**src/rtl/sel4_rr_arbiter_pkg.sv**
```systemverilog
`default_nettype none
// +----------------------------------------------------------------------+
// | Module   : sel4_rr_arbiter_pkg                                       |
// | Purpose  : Shared types and helpers for the 4-way round-robin        |
// |            arbiter: state enum, one-hot conversions, rotating pick.  |
// | Revision : 1.0  initial release                                      |
// +----------------------------------------------------------------------+
package sel4_rr_arbiter_pkg;

  localparam int NUM_REQ = 4;

  typedef enum logic [0:0] {
    IDLE   = 1'b0,
    LOCKED = 1'b1
  } state_t;

  typedef struct packed {
    logic       found;
    logic [1:0] idx;
  } pick_t;

  function automatic logic [NUM_REQ-1:0] idx2onehot(input logic [1:0] idx);
    return 4'b0001 << idx;
  endfunction

  // Callers only pass one-hot or zero vectors, so OR-ing indices is exact.
  function automatic logic [1:0] onehot2idx(input logic [NUM_REQ-1:0] oh);
    logic [1:0] r;
    r = '0;
    for (int i = 0; i < NUM_REQ; i++) begin
      if (oh[i]) r = r | 2'(i);
    end
    return r;
  endfunction

  // First asserted valid at ptr, ptr+1, ... (mod 4). Scanning from the far
  // end lets the nearest candidate overwrite the others.
  function automatic pick_t rr_pick(input logic [NUM_REQ-1:0] valid, input logic [1:0] ptr);
    pick_t      p;
    logic [1:0] idx;
    p = '0;
    for (int k = NUM_REQ - 1; k >= 0; k--) begin
      idx = ptr + 2'(k);
      if (valid[idx]) begin
        p.found = 1'b1;
        p.idx   = idx;
      end
    end
    return p;
  endfunction

endpackage
`default_nettype wire

```
**src/rtl/sel4_rr_arbiter_if.sv**
```systemverilog
`default_nettype none
// +----------------------------------------------------------------------+
// | Module   : sel4_rr_arbiter_if                                        |
// | Purpose  : Requester and output handshake bundle of the arbiter.     |
// |            master = arbiter side, slave = requesters / consumer.     |
// | Revision : 1.0  initial release                                      |
// +----------------------------------------------------------------------+
interface sel4_rr_arbiter_if #(
  parameter int WIDTH = 32
);
  import sel4_rr_arbiter_pkg::*;

  logic [NUM_REQ-1:0] req_valid;
  logic [NUM_REQ-1:0] req_last;
  logic [WIDTH-1:0]   src0;
  logic [WIDTH-1:0]   src1;
  logic [WIDTH-1:0]   src2;
  logic [WIDTH-1:0]   src3;
  logic [NUM_REQ-1:0] req_ready;
  logic [NUM_REQ-1:0] sel;
  logic               out_valid;
  logic               out_ready;
  logic [WIDTH-1:0]   out_data;
  logic [1:0]         out_src;
  logic               out_last;
  logic               burst_trunc;

  modport master (
    input  req_valid, req_last, src0, src1, src2, src3, out_ready,
    output req_ready, sel, out_valid, out_data, out_src, out_last, burst_trunc
  );

  modport slave (
    output req_valid, req_last, src0, src1, src2, src3, out_ready,
    input  req_ready, sel, out_valid, out_data, out_src, out_last, burst_trunc
  );

endinterface
`default_nettype wire

```
**src/rtl/sel4_rr_arbiter_mux4.sv**
```systemverilog
`default_nettype none
// +----------------------------------------------------------------------+
// | Module   : sel_onehot_mux4                                           |
// | Purpose  : Combinational one-hot AND-OR 4:1 selector. A zero select  |
// |            yields zero.                                              |
// | Revision : 1.0  initial release                                      |
// +----------------------------------------------------------------------+
module sel_onehot_mux4 #(
  parameter int WIDTH = 32
) (
  input  wire logic [3:0]       i_sel,
  input  wire logic [WIDTH-1:0] i_d0,
  input  wire logic [WIDTH-1:0] i_d1,
  input  wire logic [WIDTH-1:0] i_d2,
  input  wire logic [WIDTH-1:0] i_d3,
  output logic      [WIDTH-1:0] o_y
);

  // Each lane is masked by its select bit and the lanes are OR-ed together.
  always_comb begin
    o_y = ({WIDTH{i_sel[0]}} & i_d0)
        | ({WIDTH{i_sel[1]}} & i_d1)
        | ({WIDTH{i_sel[2]}} & i_d2)
        | ({WIDTH{i_sel[3]}} & i_d3);
  end

endmodule
`default_nettype wire

```
**src/rtl/sel4_rr_arbiter.sv**
```systemverilog
`default_nettype none
// +----------------------------------------------------------------------+
// | Module   : sel4_rr_arbiter                                           |
// | Purpose  : Round-robin arbiter with burst lock for a shared one-hot  |
// |            4:1 selector, feeding a one-entry valid/ready register.   |
// | Revision : 1.0  initial release                                      |
// +----------------------------------------------------------------------+
module sel4_rr_arbiter
  import sel4_rr_arbiter_pkg::*;
#(
  parameter int WIDTH     = 32,
  parameter int MAX_BURST = 8
) (
  input  wire logic             clk,
  input  wire logic             reset_n,
  sel4_rr_arbiter_if.master     bus
);

  localparam logic [8:0] c_max_burst = 9'(MAX_BURST);

  state_t             r_state;
  state_t             w_state_nxt;
  logic [1:0]         r_owner;
  logic [1:0]         w_owner_nxt;
  logic [1:0]         r_ptr;
  logic [1:0]         w_ptr_nxt;
  logic [7:0]         r_beat_cnt;
  logic [7:0]         w_cnt_nxt;

  logic               r_out_valid;
  logic [WIDTH-1:0]   r_out_data;
  logic [1:0]         r_out_src;
  logic               r_out_last;
  logic               r_burst_trunc;

  pick_t              w_pick;
  logic               w_slot_free;
  logic [NUM_REQ-1:0] w_sel;
  logic [NUM_REQ-1:0] w_ready;
  logic [1:0]         w_gidx;
  logic               w_xfer;
  logic [8:0]         w_cnt_inc;
  logic               w_hit_max;
  logic               w_req_last;
  logic               w_beat_last;
  logic               w_trunc;
  logic [WIDTH-1:0]   w_mux_data;

  // The output slot can take a new word when empty or draining this cycle.
  assign w_slot_free = !r_out_valid || bus.out_ready;

  sel_onehot_mux4 #(
    .WIDTH (WIDTH)
  ) u_mux (
    .i_sel (w_sel),
    .i_d0  (bus.src0),
    .i_d1  (bus.src1),
    .i_d2  (bus.src2),
    .i_d3  (bus.src3),
    .o_y   (w_mux_data)
  );

  // Grant selection, transfer detection and next-state decisions.
  always_comb begin
    w_state_nxt = r_state;
    w_owner_nxt = r_owner;
    w_ptr_nxt   = r_ptr;
    w_cnt_nxt   = r_beat_cnt;
    w_sel       = '0;
    w_ready     = '0;
    w_beat_last = 1'b0;
    w_trunc     = 1'b0;
    w_pick      = rr_pick(bus.req_valid, r_ptr);

    case (r_state)
      IDLE: begin
        if (w_pick.found) begin
          w_sel = idx2onehot(w_pick.idx);
          if (w_slot_free) w_ready = w_sel;
        end
      end
      LOCKED: begin
        // The owner keeps the selector even while its valid is low.
        w_sel = idx2onehot(r_owner);
        if (w_slot_free && bus.req_valid[r_owner]) w_ready = w_sel;
      end
      default: ;
    endcase

    // Selector and accept strobes are silenced for the whole reset window.
    if (!reset_n) begin
      w_sel   = '0;
      w_ready = '0;
    end

    w_gidx     = onehot2idx(w_sel);
    w_xfer     = |w_ready;
    w_cnt_inc  = {1'b0, r_beat_cnt} + 9'd1;
    w_hit_max  = (w_cnt_inc == c_max_burst);
    w_req_last = bus.req_last[w_gidx];

    if (w_xfer) begin
      w_beat_last = w_req_last || w_hit_max;
      if (w_beat_last) begin
        w_state_nxt = IDLE;
        w_ptr_nxt   = w_gidx + 2'd1;
        w_cnt_nxt   = '0;
        w_trunc     = w_hit_max && !w_req_last;
      end else begin
        w_state_nxt = LOCKED;
        w_owner_nxt = w_gidx;
        w_cnt_nxt   = w_cnt_inc[7:0];
      end
    end
  end

  // Arbitration state: lock owner, rotation pointer and beat counter.
  always_ff @(posedge clk or negedge reset_n) begin
    if (!reset_n) begin
      r_state    <= IDLE;
      r_owner    <= '0;
      r_ptr      <= '0;
      r_beat_cnt <= '0;
    end else begin
      r_state    <= w_state_nxt;
      r_owner    <= w_owner_nxt;
      r_ptr      <= w_ptr_nxt;
      r_beat_cnt <= w_cnt_nxt;
    end
  end

  // One-entry output register; data is held when the slot simply drains.
  always_ff @(posedge clk or negedge reset_n) begin
    if (!reset_n) begin
      r_out_valid   <= 1'b0;
      r_out_data    <= '0;
      r_out_src     <= '0;
      r_out_last    <= 1'b0;
      r_burst_trunc <= 1'b0;
    end else begin
      r_burst_trunc <= w_trunc;
      if (w_xfer) begin
        r_out_valid <= 1'b1;
        r_out_data  <= w_mux_data;
        r_out_src   <= w_gidx;
        r_out_last  <= w_beat_last;
      end else if (bus.out_ready) begin
        r_out_valid <= 1'b0;
      end
    end
  end

  assign bus.req_ready   = w_ready;
  assign bus.sel         = w_sel;
  assign bus.out_valid   = r_out_valid;
  assign bus.out_data    = r_out_data;
  assign bus.out_src     = r_out_src;
  assign bus.out_last    = r_out_last;
  assign bus.burst_trunc = r_burst_trunc;

endmodule
`default_nettype wire

```
**src/flat_wrapper.sv**
```systemverilog
// flat-port wrapper written by rule: the top's interface ports become plain ports
module sel4_rr_arbiter_flat import sel4_rr_arbiter_pkg::*;
#(
  parameter int WIDTH     = 32,
  parameter int MAX_BURST = 8
)
  (clk, reset_n, bus_req_valid, bus_req_last, bus_src0, bus_src1, bus_src2, bus_src3, bus_out_ready, bus_req_ready, bus_sel, bus_out_valid, bus_out_data, bus_out_src, bus_out_last, bus_burst_trunc);
  sel4_rr_arbiter_if #(.WIDTH(WIDTH)) bus_i ();
  input  wire logic clk;
  input  wire logic reset_n;
  input wire logic [$bits(bus_i.req_valid)-1:0] bus_req_valid;
  input wire logic [$bits(bus_i.req_last)-1:0] bus_req_last;
  input wire logic [$bits(bus_i.src0)-1:0] bus_src0;
  input wire logic [$bits(bus_i.src1)-1:0] bus_src1;
  input wire logic [$bits(bus_i.src2)-1:0] bus_src2;
  input wire logic [$bits(bus_i.src3)-1:0] bus_src3;
  input wire logic [$bits(bus_i.out_ready)-1:0] bus_out_ready;
  output wire logic [$bits(bus_i.req_ready)-1:0] bus_req_ready;
  output wire logic [$bits(bus_i.sel)-1:0] bus_sel;
  output wire logic [$bits(bus_i.out_valid)-1:0] bus_out_valid;
  output wire logic [$bits(bus_i.out_data)-1:0] bus_out_data;
  output wire logic [$bits(bus_i.out_src)-1:0] bus_out_src;
  output wire logic [$bits(bus_i.out_last)-1:0] bus_out_last;
  output wire logic [$bits(bus_i.burst_trunc)-1:0] bus_burst_trunc;
  assign bus_i.req_valid = bus_req_valid;
  assign bus_i.req_last = bus_req_last;
  assign bus_i.src0 = bus_src0;
  assign bus_i.src1 = bus_src1;
  assign bus_i.src2 = bus_src2;
  assign bus_i.src3 = bus_src3;
  assign bus_i.out_ready = bus_out_ready;
  assign bus_req_ready = bus_i.req_ready;
  assign bus_sel = bus_i.sel;
  assign bus_out_valid = bus_i.out_valid;
  assign bus_out_data = bus_i.out_data;
  assign bus_out_src = bus_i.out_src;
  assign bus_out_last = bus_i.out_last;
  assign bus_burst_trunc = bus_i.burst_trunc;
  sel4_rr_arbiter #(.WIDTH(WIDTH), .MAX_BURST(MAX_BURST)) u_core (.clk(clk), .reset_n(reset_n), .bus(bus_i));
endmodule
```
**config.mk**
```make
export PLATFORM = asap7
export DESIGN_NAME = sel4_rr_arbiter_flat
export DESIGN_NICKNAME = d
export VERILOG_FILES = /design/src/rtl/sel4_rr_arbiter_pkg.sv /design/src/rtl/sel4_rr_arbiter_if.sv /design/src/rtl/sel4_rr_arbiter_mux4.sv /design/src/rtl/sel4_rr_arbiter.sv /design/src/flat_wrapper.sv
export SDC_FILE = /design/constraint.sdc
export NUM_CORES = 1
export LEC_CHECK = 0
export CELL_PAD_IN_SITES_DETAIL_PLACEMENT = 1
export CELL_PAD_IN_SITES_GLOBAL_PLACEMENT = 1
export CORE_ASPECT_RATIO = 1.4
export CORE_MARGIN = 1
export CORE_UTILIZATION = 40
export CORNER = BC
export CTS_BUF_LIST = BUFx8_ASAP7_75t_R BUFx16f_ASAP7_75t_R
export DETAILED_ROUTE_END_ITERATION = 6
export DONT_BUFFER_PORTS = 1
export PLACE_DENSITY = 0.72
export SYNTH_ARGS = -nofsm -noshare
export SYNTH_HDL_FRONTEND = slang
export SYNTH_SLANG_ARGS = --single-unit
```
**constraint.sdc**
```tcl
# times in ps, capacitances in fF
create_clock -name clk -period 290 [get_ports clk]
set_clock_uncertainty 10 [all_clocks]
set_input_delay 43.5 -clock clk [delete_from_list [all_inputs] [get_ports clk]]
set_output_delay 43.5 -clock clk [all_outputs]
set_load 3 [all_outputs]
```
==> summary.txt, run 1 <==
outcome - finished, final reports clean
largest net degree at the start of global routing - 70
routed vias - 4106
row count - 48
die area - 171 sq um
initial drt markers - 116
clock buffer depth - 2
drt total wl - 1.40 mm
critical path fanouts, max - 26
unrepaired setup endpoints after global routing - true
Syn Inst Count - 373
final hold violation count - 0
type of origin of the critical path - flop
Chip Height - 15.1 microns
WP data arrival - 309 ps
PwrDens - 34900 nW/um^2
Seq/Total Area, Yosys - 38.7%
nets - 557
Max-cap violations - 0
Non-Filler Instances - 515
Slew Limit Fails - 0
ranking of synthesized cells by area - DFFASRHQNx1, AO32x1, OA21x2
Synth top area share - 38.7%
GRT Total Usage - 9.66%
CTS root buf - BUFx8
vias in the first global route - 4017
post-synthesis cell area - 49.0 sq um
setup TNS - 0 ps
placer congestion estimate - 0.554
syn avg cell area - 0.131 sq um
Num CTS Buffers - 5
Yosys warning count - 1
CP required - 314 ps
crit end category - flop
H-tree depth - 2
cell area after layout - 54.5 sq um
Initial Util - 40.7%
CTS clock-pin slew for the worst setup and hold paths - 15 ps
hpwl dp - 1.02 mm
critical path type - flop to flop
highest clock rate - 3510 MHz
fillers - 804
Rel. slew slack - 46.4%
leakage - 0.0266 uW
ANT nets after route - 0
Tcrit/Tclk final - 98.3%
routed vias/inst - 7.97
CTS tree - built
synth unique cells - 33
placed cells - 499
grt ovf - 0
DRC Markers - 0
Min-Delay Path Class - input port to flop
total power - 1900 uW
Setup Viol. Count Final - 0
Die X - 11.4 microns
CTS sink count - 50
area delta synth->final - 11.2%
actual slew at the worst max-slew pin - 171 ps
post-layout util - 45.3%
fin crit period - 285 ps
Synth area leader - DFFASRHQNx1
first-pass GRT wire length - 2.07 mm
Placed Area - 52.4 sq um
Max rail drop VDD - 7.34 mV
mean routed wirelength per cell - 2.72 microns
port bufs - 0
core area - 120 sq um
Clock Latency Late Sink - 38 ps
first-pass iteration count of the detailed router - 4
Ant. Diodes - 0
share of cells above drive strength 1 - 27.0%
Seq cells post-synth - 50
I/O pin total - 184
==> area by class of cell <==
class | instances | area [sq um] | area share (%)
tie cells | 50 | 2.19 | 4.01
multi-input cells | 232 | 24.7 | 45.4
repair buffers | 23 | 2.25 | 4.12
clock buffers | 5 | 0.875 | 1.61
clock inverters | 3 | 0.233 | 0.428
flip-flops and latches | 50 | 19.0 | 34.8
well taps | 96 | 2.80 | 5.14
inverters | 56 | 2.48 | 4.55
==> sequential cells by signal, summed over array words and instances, names as in the netlist <==
signal                  cells
u_core.bus.out_data        32
u_core.r_beat_cnt           8
u_core.bus.out_src          2
u_core.r_owner              2
u_core.r_ptr                2
u_core.bus.burst_trunc      1
u_core.bus.out_last         1
u_core.bus.out_valid        1
u_core.r_state              1
==> synth_stat cells <==
| cell | instances |
|---|---|
| DFFASRHQNx1 | 50 |
| AOI22x1 | 2 |
| NOR3x1 | 1 |
| AOI211x1 | 1 |
| TIEHIx1 | 1 |
| OA211x2 | 7 |
| AND4x1 | 8 |
| AND3x1 | 14 |
| NAND2x1 | 3 |
| AO32x1 | 57 |
| OAI21x1 | 5 |
| BUFx3 | 5 |
| AO221x1 | 3 |
| BUFx6f | 3 |
| AND5x1 | 2 |
| AO21x2 | 6 |
| AND2x4 | 1 |
| AOI21x1 | 1 |
| INVx1 | 55 |
| INVx3 | 1 |
| BUFx2 | 25 |
| OR4x1 | 1 |
| NAND2x2 | 1 |
| OR3x1 | 37 |
| NOR2x1 | 5 |
| OR2x2 | 4 |
| AO21x1 | 14 |
| AO211x2 | 1 |
| BUFx4f | 1 |
| BUFx12f | 1 |
| AO222x2 | 7 |
| OA21x2 | 42 |
| AND2x2 | 8 |
==> what timing repair did <==
item | in CTS | in global routing
cloned | 1 | 0
resized for setup | 5 | 5
setup buffers | 1 | 4
pin swaps | 2 | 0
setup endpoints to repair | 2 | 14
endpoints found under the hold margin | 51 | 0
hold buffers | 2 | 0
==> stage by stage <==
stage               hold slack [ps]  setup slack [ps]
floorplan                      16.6              23.5
global placement               21.5              14.8
detailed placement             25.3              6.86
CTS                           0.107             0.632
global route                 0.0667             -1.97
finish                        0.981              4.94
==> worst max-delay path, cell delays in order, from the launching register on <==
cell         delay, ps
DFFASRHQNx1         52
BUFx3               20
OA211x2             25
OA211x2             28
AO32x1              26
AO21x2              22
OR3x2               32
BUFx6f              22
AND4x1              18
AO221x1             21
==> cells by family after synthesis <==
group	Yosys count	synth area share, %
AND/OR/NAND/NOR	85	15.9
other	1	0.0892
flip-flops	50	38.7
AO/OA/AOI/OAI	146	34.0
buffers and inverters	91	11.3
==> final timing paths <==
kind                                                        from                                   to  slack, ps  depth (start not counted)
worst max-delay path                 u_core.r_ptr[1]$_DFFE_PN0P_     u_core.r_beat_cnt[2]$_DFFE_PN0P_          5                          9
worst min-delay path                               bus_out_ready     u_core.bus.out_valid$_DFFE_PN0P_          1                          2
worst max register to register       u_core.r_ptr[1]$_DFFE_PN0P_     u_core.r_beat_cnt[2]$_DFFE_PN0P_          5                          9
worst min register to register  u_core.bus.out_valid$_DFFE_PN0P_     u_core.bus.out_valid$_DFFE_PN0P_         33                          1
max in group asynchronous                                reset_n   u_core.bus.out_data[3]$_DFFE_PN0P_        207                          1
min in group asynchronous                                reset_n  u_core.bus.out_data[19]$_DFFE_PN0P_         26                          1
==> cell usage in the layout (no fill, tap or decap), types with 3 or more instances in the layout <==
cell	netlist	routed
AND2x2	8	6
AND2x4	1	3
AND3x1	14	13
AND4x1	8	8
AO21x1	14	14
AO21x2	6	6
AO221x1	3	3
AO222x2	7	7
AO32x1	57	56
BUFx3	5	16
BUFx6f	3	4
BUFx8	0	5
DFFASRHQNx1	50	50
INVx1	55	55
NAND2x1	3	3
NOR2x1	5	5
OA211x2	7	7
OA21x2	42	43
OAI21x1	5	5
OR2x2	4	4
OR3x1	37	36
TIEHIx1	1	50
==> power breakdown <==
group	internal, uW	switching, uW	total [uW]
clock	84.2	91.2	175
combinational	560	654	1210
sequential	449	64.1	513
total	1090	810	1900
==> metal layers <==
layer	routed length, microns	track usage, %
M2	405	17.5
M3	671	19.9
M4	196	5.08
M5	127	4.89
M6	0	0
M7	0	0
Power figures use the tool's default switching activity.
==> run 2, diff against run 1 <==
Clock period 290 ps to 360 ps, I/O delays scaled along.
==> summary.txt, run 2 (same netlist as run 1, synthesis figures left out) <==
setup TNS - 0 ps (unchanged)
CP startpoint - u_core.r_state$_DFFE_PN0P_
M2 WL - 414 microns (+2.2%)
ANT nets after route - 0 (unchanged)
leakage - 0.0248 uW (-6.7%)
type of origin of the critical path - flop
mean routed wirelength per cell - 2.68 microns (-1.5%)
Max rail drop VDD - 4.70 mV (-36%)
placer congestion estimate - 0.554 (about the same)
worst hold stages - 2 (unchanged)
actual slew at the worst max-slew pin - 173 ps (+1.22 ps)
fillers - 817 (+1.6%)
Flop pwr share - 28.7% (+1.7 points)
unrepaired setup endpoints after global routing - false
fin crit period - 305 ps (+20.4 ps)
CTS clock-pin slew for the worst setup and hold paths - 14 ps (about the same)
post-CTS sizing - 0 (-5)
total power - 1470 uW (-23%)
I/O pin total - 184 (unchanged)
GRT Total Usage - 9.16% (-0.50 points)
most common cell after layout, fill and taps aside - AO32x1
outcome - finished, final reports clean
drt total wl - 1.34 mm (-4.4%)
largest net degree at the start of global routing - 69 (-1.4%)
commonest non-fill, non-tap cells in the layout - AO32x1, INVx1, DFFASRHQNx1, TIEHIx1, OA21x2
Max-cap violations - 0 (unchanged)
core area - 120 sq um (unchanged)
vias in the first global route - 3931 (-2.1%)
part of the power in the clock network - 9.3% (about the same)
CTS sink count - 50 (unchanged)
CTS tree - built
WP data arrival - 329 ps (+20 ps)
critical path fanouts, max - 24 (-7.7%)
Ant. Diodes - 0 (unchanged)
highest clock rate - 3270 MHz (-6.7%)
logic gate share of total power - 62.0% (-1.8 points)
CTS root buf - BUFx8
Switch Pwr - 631 uW (-22%)
RR Endpoint - u_core.r_beat_cnt[2]$_DFFE_PN0P_
DRC Markers - 0 (unchanged)
Chip Height - 15.1 microns (unchanged)
Setup Viol. Count Final - 0 (unchanged)
Die X - 11.4 microns (unchanged)
final hold violation count - 0 (unchanged)
share of cells above drive strength 1 - 23.5% (-3.5 points)
routed vias - 3944 (-3.9%)
CP Capture Point - u_core.r_beat_cnt[2]$_DFFE_PN0P_
row count - 48 (unchanged)
worst slack at placement - 56.0 ps (+49.2 ps)
Min-Delay Path Class - input port to flop
die area - 171 sq um (unchanged)
multi-input combinational cell area - 24.5 sq um (-1.1%)
routed vias/inst - 7.89 (-1.1%)
Non-Filler Instances - 500 (-2.9%)
nets - 542 (-2.7%)
internal power - 839 uW (-23%)
placed cells - 490 (-1.8%)
grt ovf - 0 (unchanged)
M4 routed wirelength - 179 microns (-8.7%)
H-tree depth - 2 (unchanged)
final setup margin - 54.5 ps (+49.6 ps)
R2R cell count - 7 (-2)
first-pass iteration count of the detailed router - 4 (unchanged)
initial drt markers - 76 (-34%)
Initial Util - 40.7% (unchanged)
worst reg2reg startpoint - u_core.r_state$_DFFE_PN0P_
hpwl dp - 992 microns (-2.7%)
area delta synth->final - 7.64%
PwrDens - 27900 nW/um^2 (-20%)
routed wire length on M3 - 620 microns (-7.6%)
register area - 19.0 sq um (unchanged)
Tcrit/Tclk final - 84.9% (-13 points)
crit end category - flop
critical path type - flop to flop
clock buffer depth - 2 (unchanged)
Slew Limit Fails - 0 (unchanged)
Rel. slew slack - 46.0% (-0.38 points)
Switching Share - 42.9% (+0.39 points)
Clock Latency Late Sink - 38 ps (about the same)
CP required - 383 ps (+70 ps)
register-to-register setup slack - 55 ps (+50 ps)
first-pass GRT wire length - 1.97 mm (-4.8%)
Num CTS Buffers - 5 (unchanged)
port bufs - 0 (unchanged)
max reg flops - 32 (unchanged)
## run 2: cell count changes in the layout (fill, tap and decap cells not counted), sizes merged
cell / previous run / this run
BUF: 28 / 14
OA21: 43 / 42
## run 2: critical path: stages, from the launching register on
cell and delay (ps):
DFFASRHQNx1 72, INVx1 35, AO32x1 42, AO21x2 26, OR3x1 46, BUFx6f 30, AND4x1 17, AO221x1 21
## run 2: power groups by stage
| stage | combinational [uW] | sequential, uW | clock, uW |
|---|---|---|---|
| floorplan | 893 | 410 | 0 |
| global placement | 898 | 426 | 0 |
| detailed placement | 908 | 427 | 0 |
| CTS | 915 | 423 | 140 |
| global route | 953 | 428 | 145 |
| finish | 911 | 422 | 137 |
## run 2: final cells by class
cell class	instances	share of cell area [%]
multi-input combinational	231	46.4
sequential	50	35.9
tap	96	5.31
inverter	56	4.70
tie	50	4.14
clock buffer	5	1.66
timing repair buffer	9	1.55
clock inverter	3	0.359
## run 2: per-stage QoR
stage	hold WS (ps)	instance area, sq um	util, %
global placement	30.5	51.6	42.8
floorplan	27.1	51.2	-
finish	11.7	52.8	43.8
detailed placement	28.6	51.6	42.8
global route	9.82	52.8	43.8
CTS	11.1	52.8	43.8
## run 2: timing repair
action / in CTS / in global routing
endpoints found under the hold margin: 51 / 0
endpoints found under the setup margin: 0 / 0
hold buffers: 2 / 0
setup buffers: 0 / 0
## run 2: worst min-delay path by stage
stage,start,end,slack [ps]
2_1_floorplan,reset_n,u_core.bus.burst_trunc$_DFF_PN0_,27
3_3_place_gp,reset_n,u_core.bus.out_data[19]$_DFFE_PN0P_,31
3_5_place_dp,reset_n,u_core.bus.out_data[19]$_DFFE_PN0P_,29
4_1_cts,bus_out_ready,u_core.bus.out_valid$_DFFE_PN0P_,11
5_1_grt,bus_out_ready,u_core.bus.out_valid$_DFFE_PN0P_,10
6_report,bus_out_ready,u_core.bus.out_valid$_DFFE_PN0P_,12
## run 2: per-layer routing
metal  share of wire [%]  GRT usage [%]
M7                     0              0
M6                     0              0
M5                   9.4           4.94
M4                    13           4.65
M3                    46           18.3
M2                    31           17.2
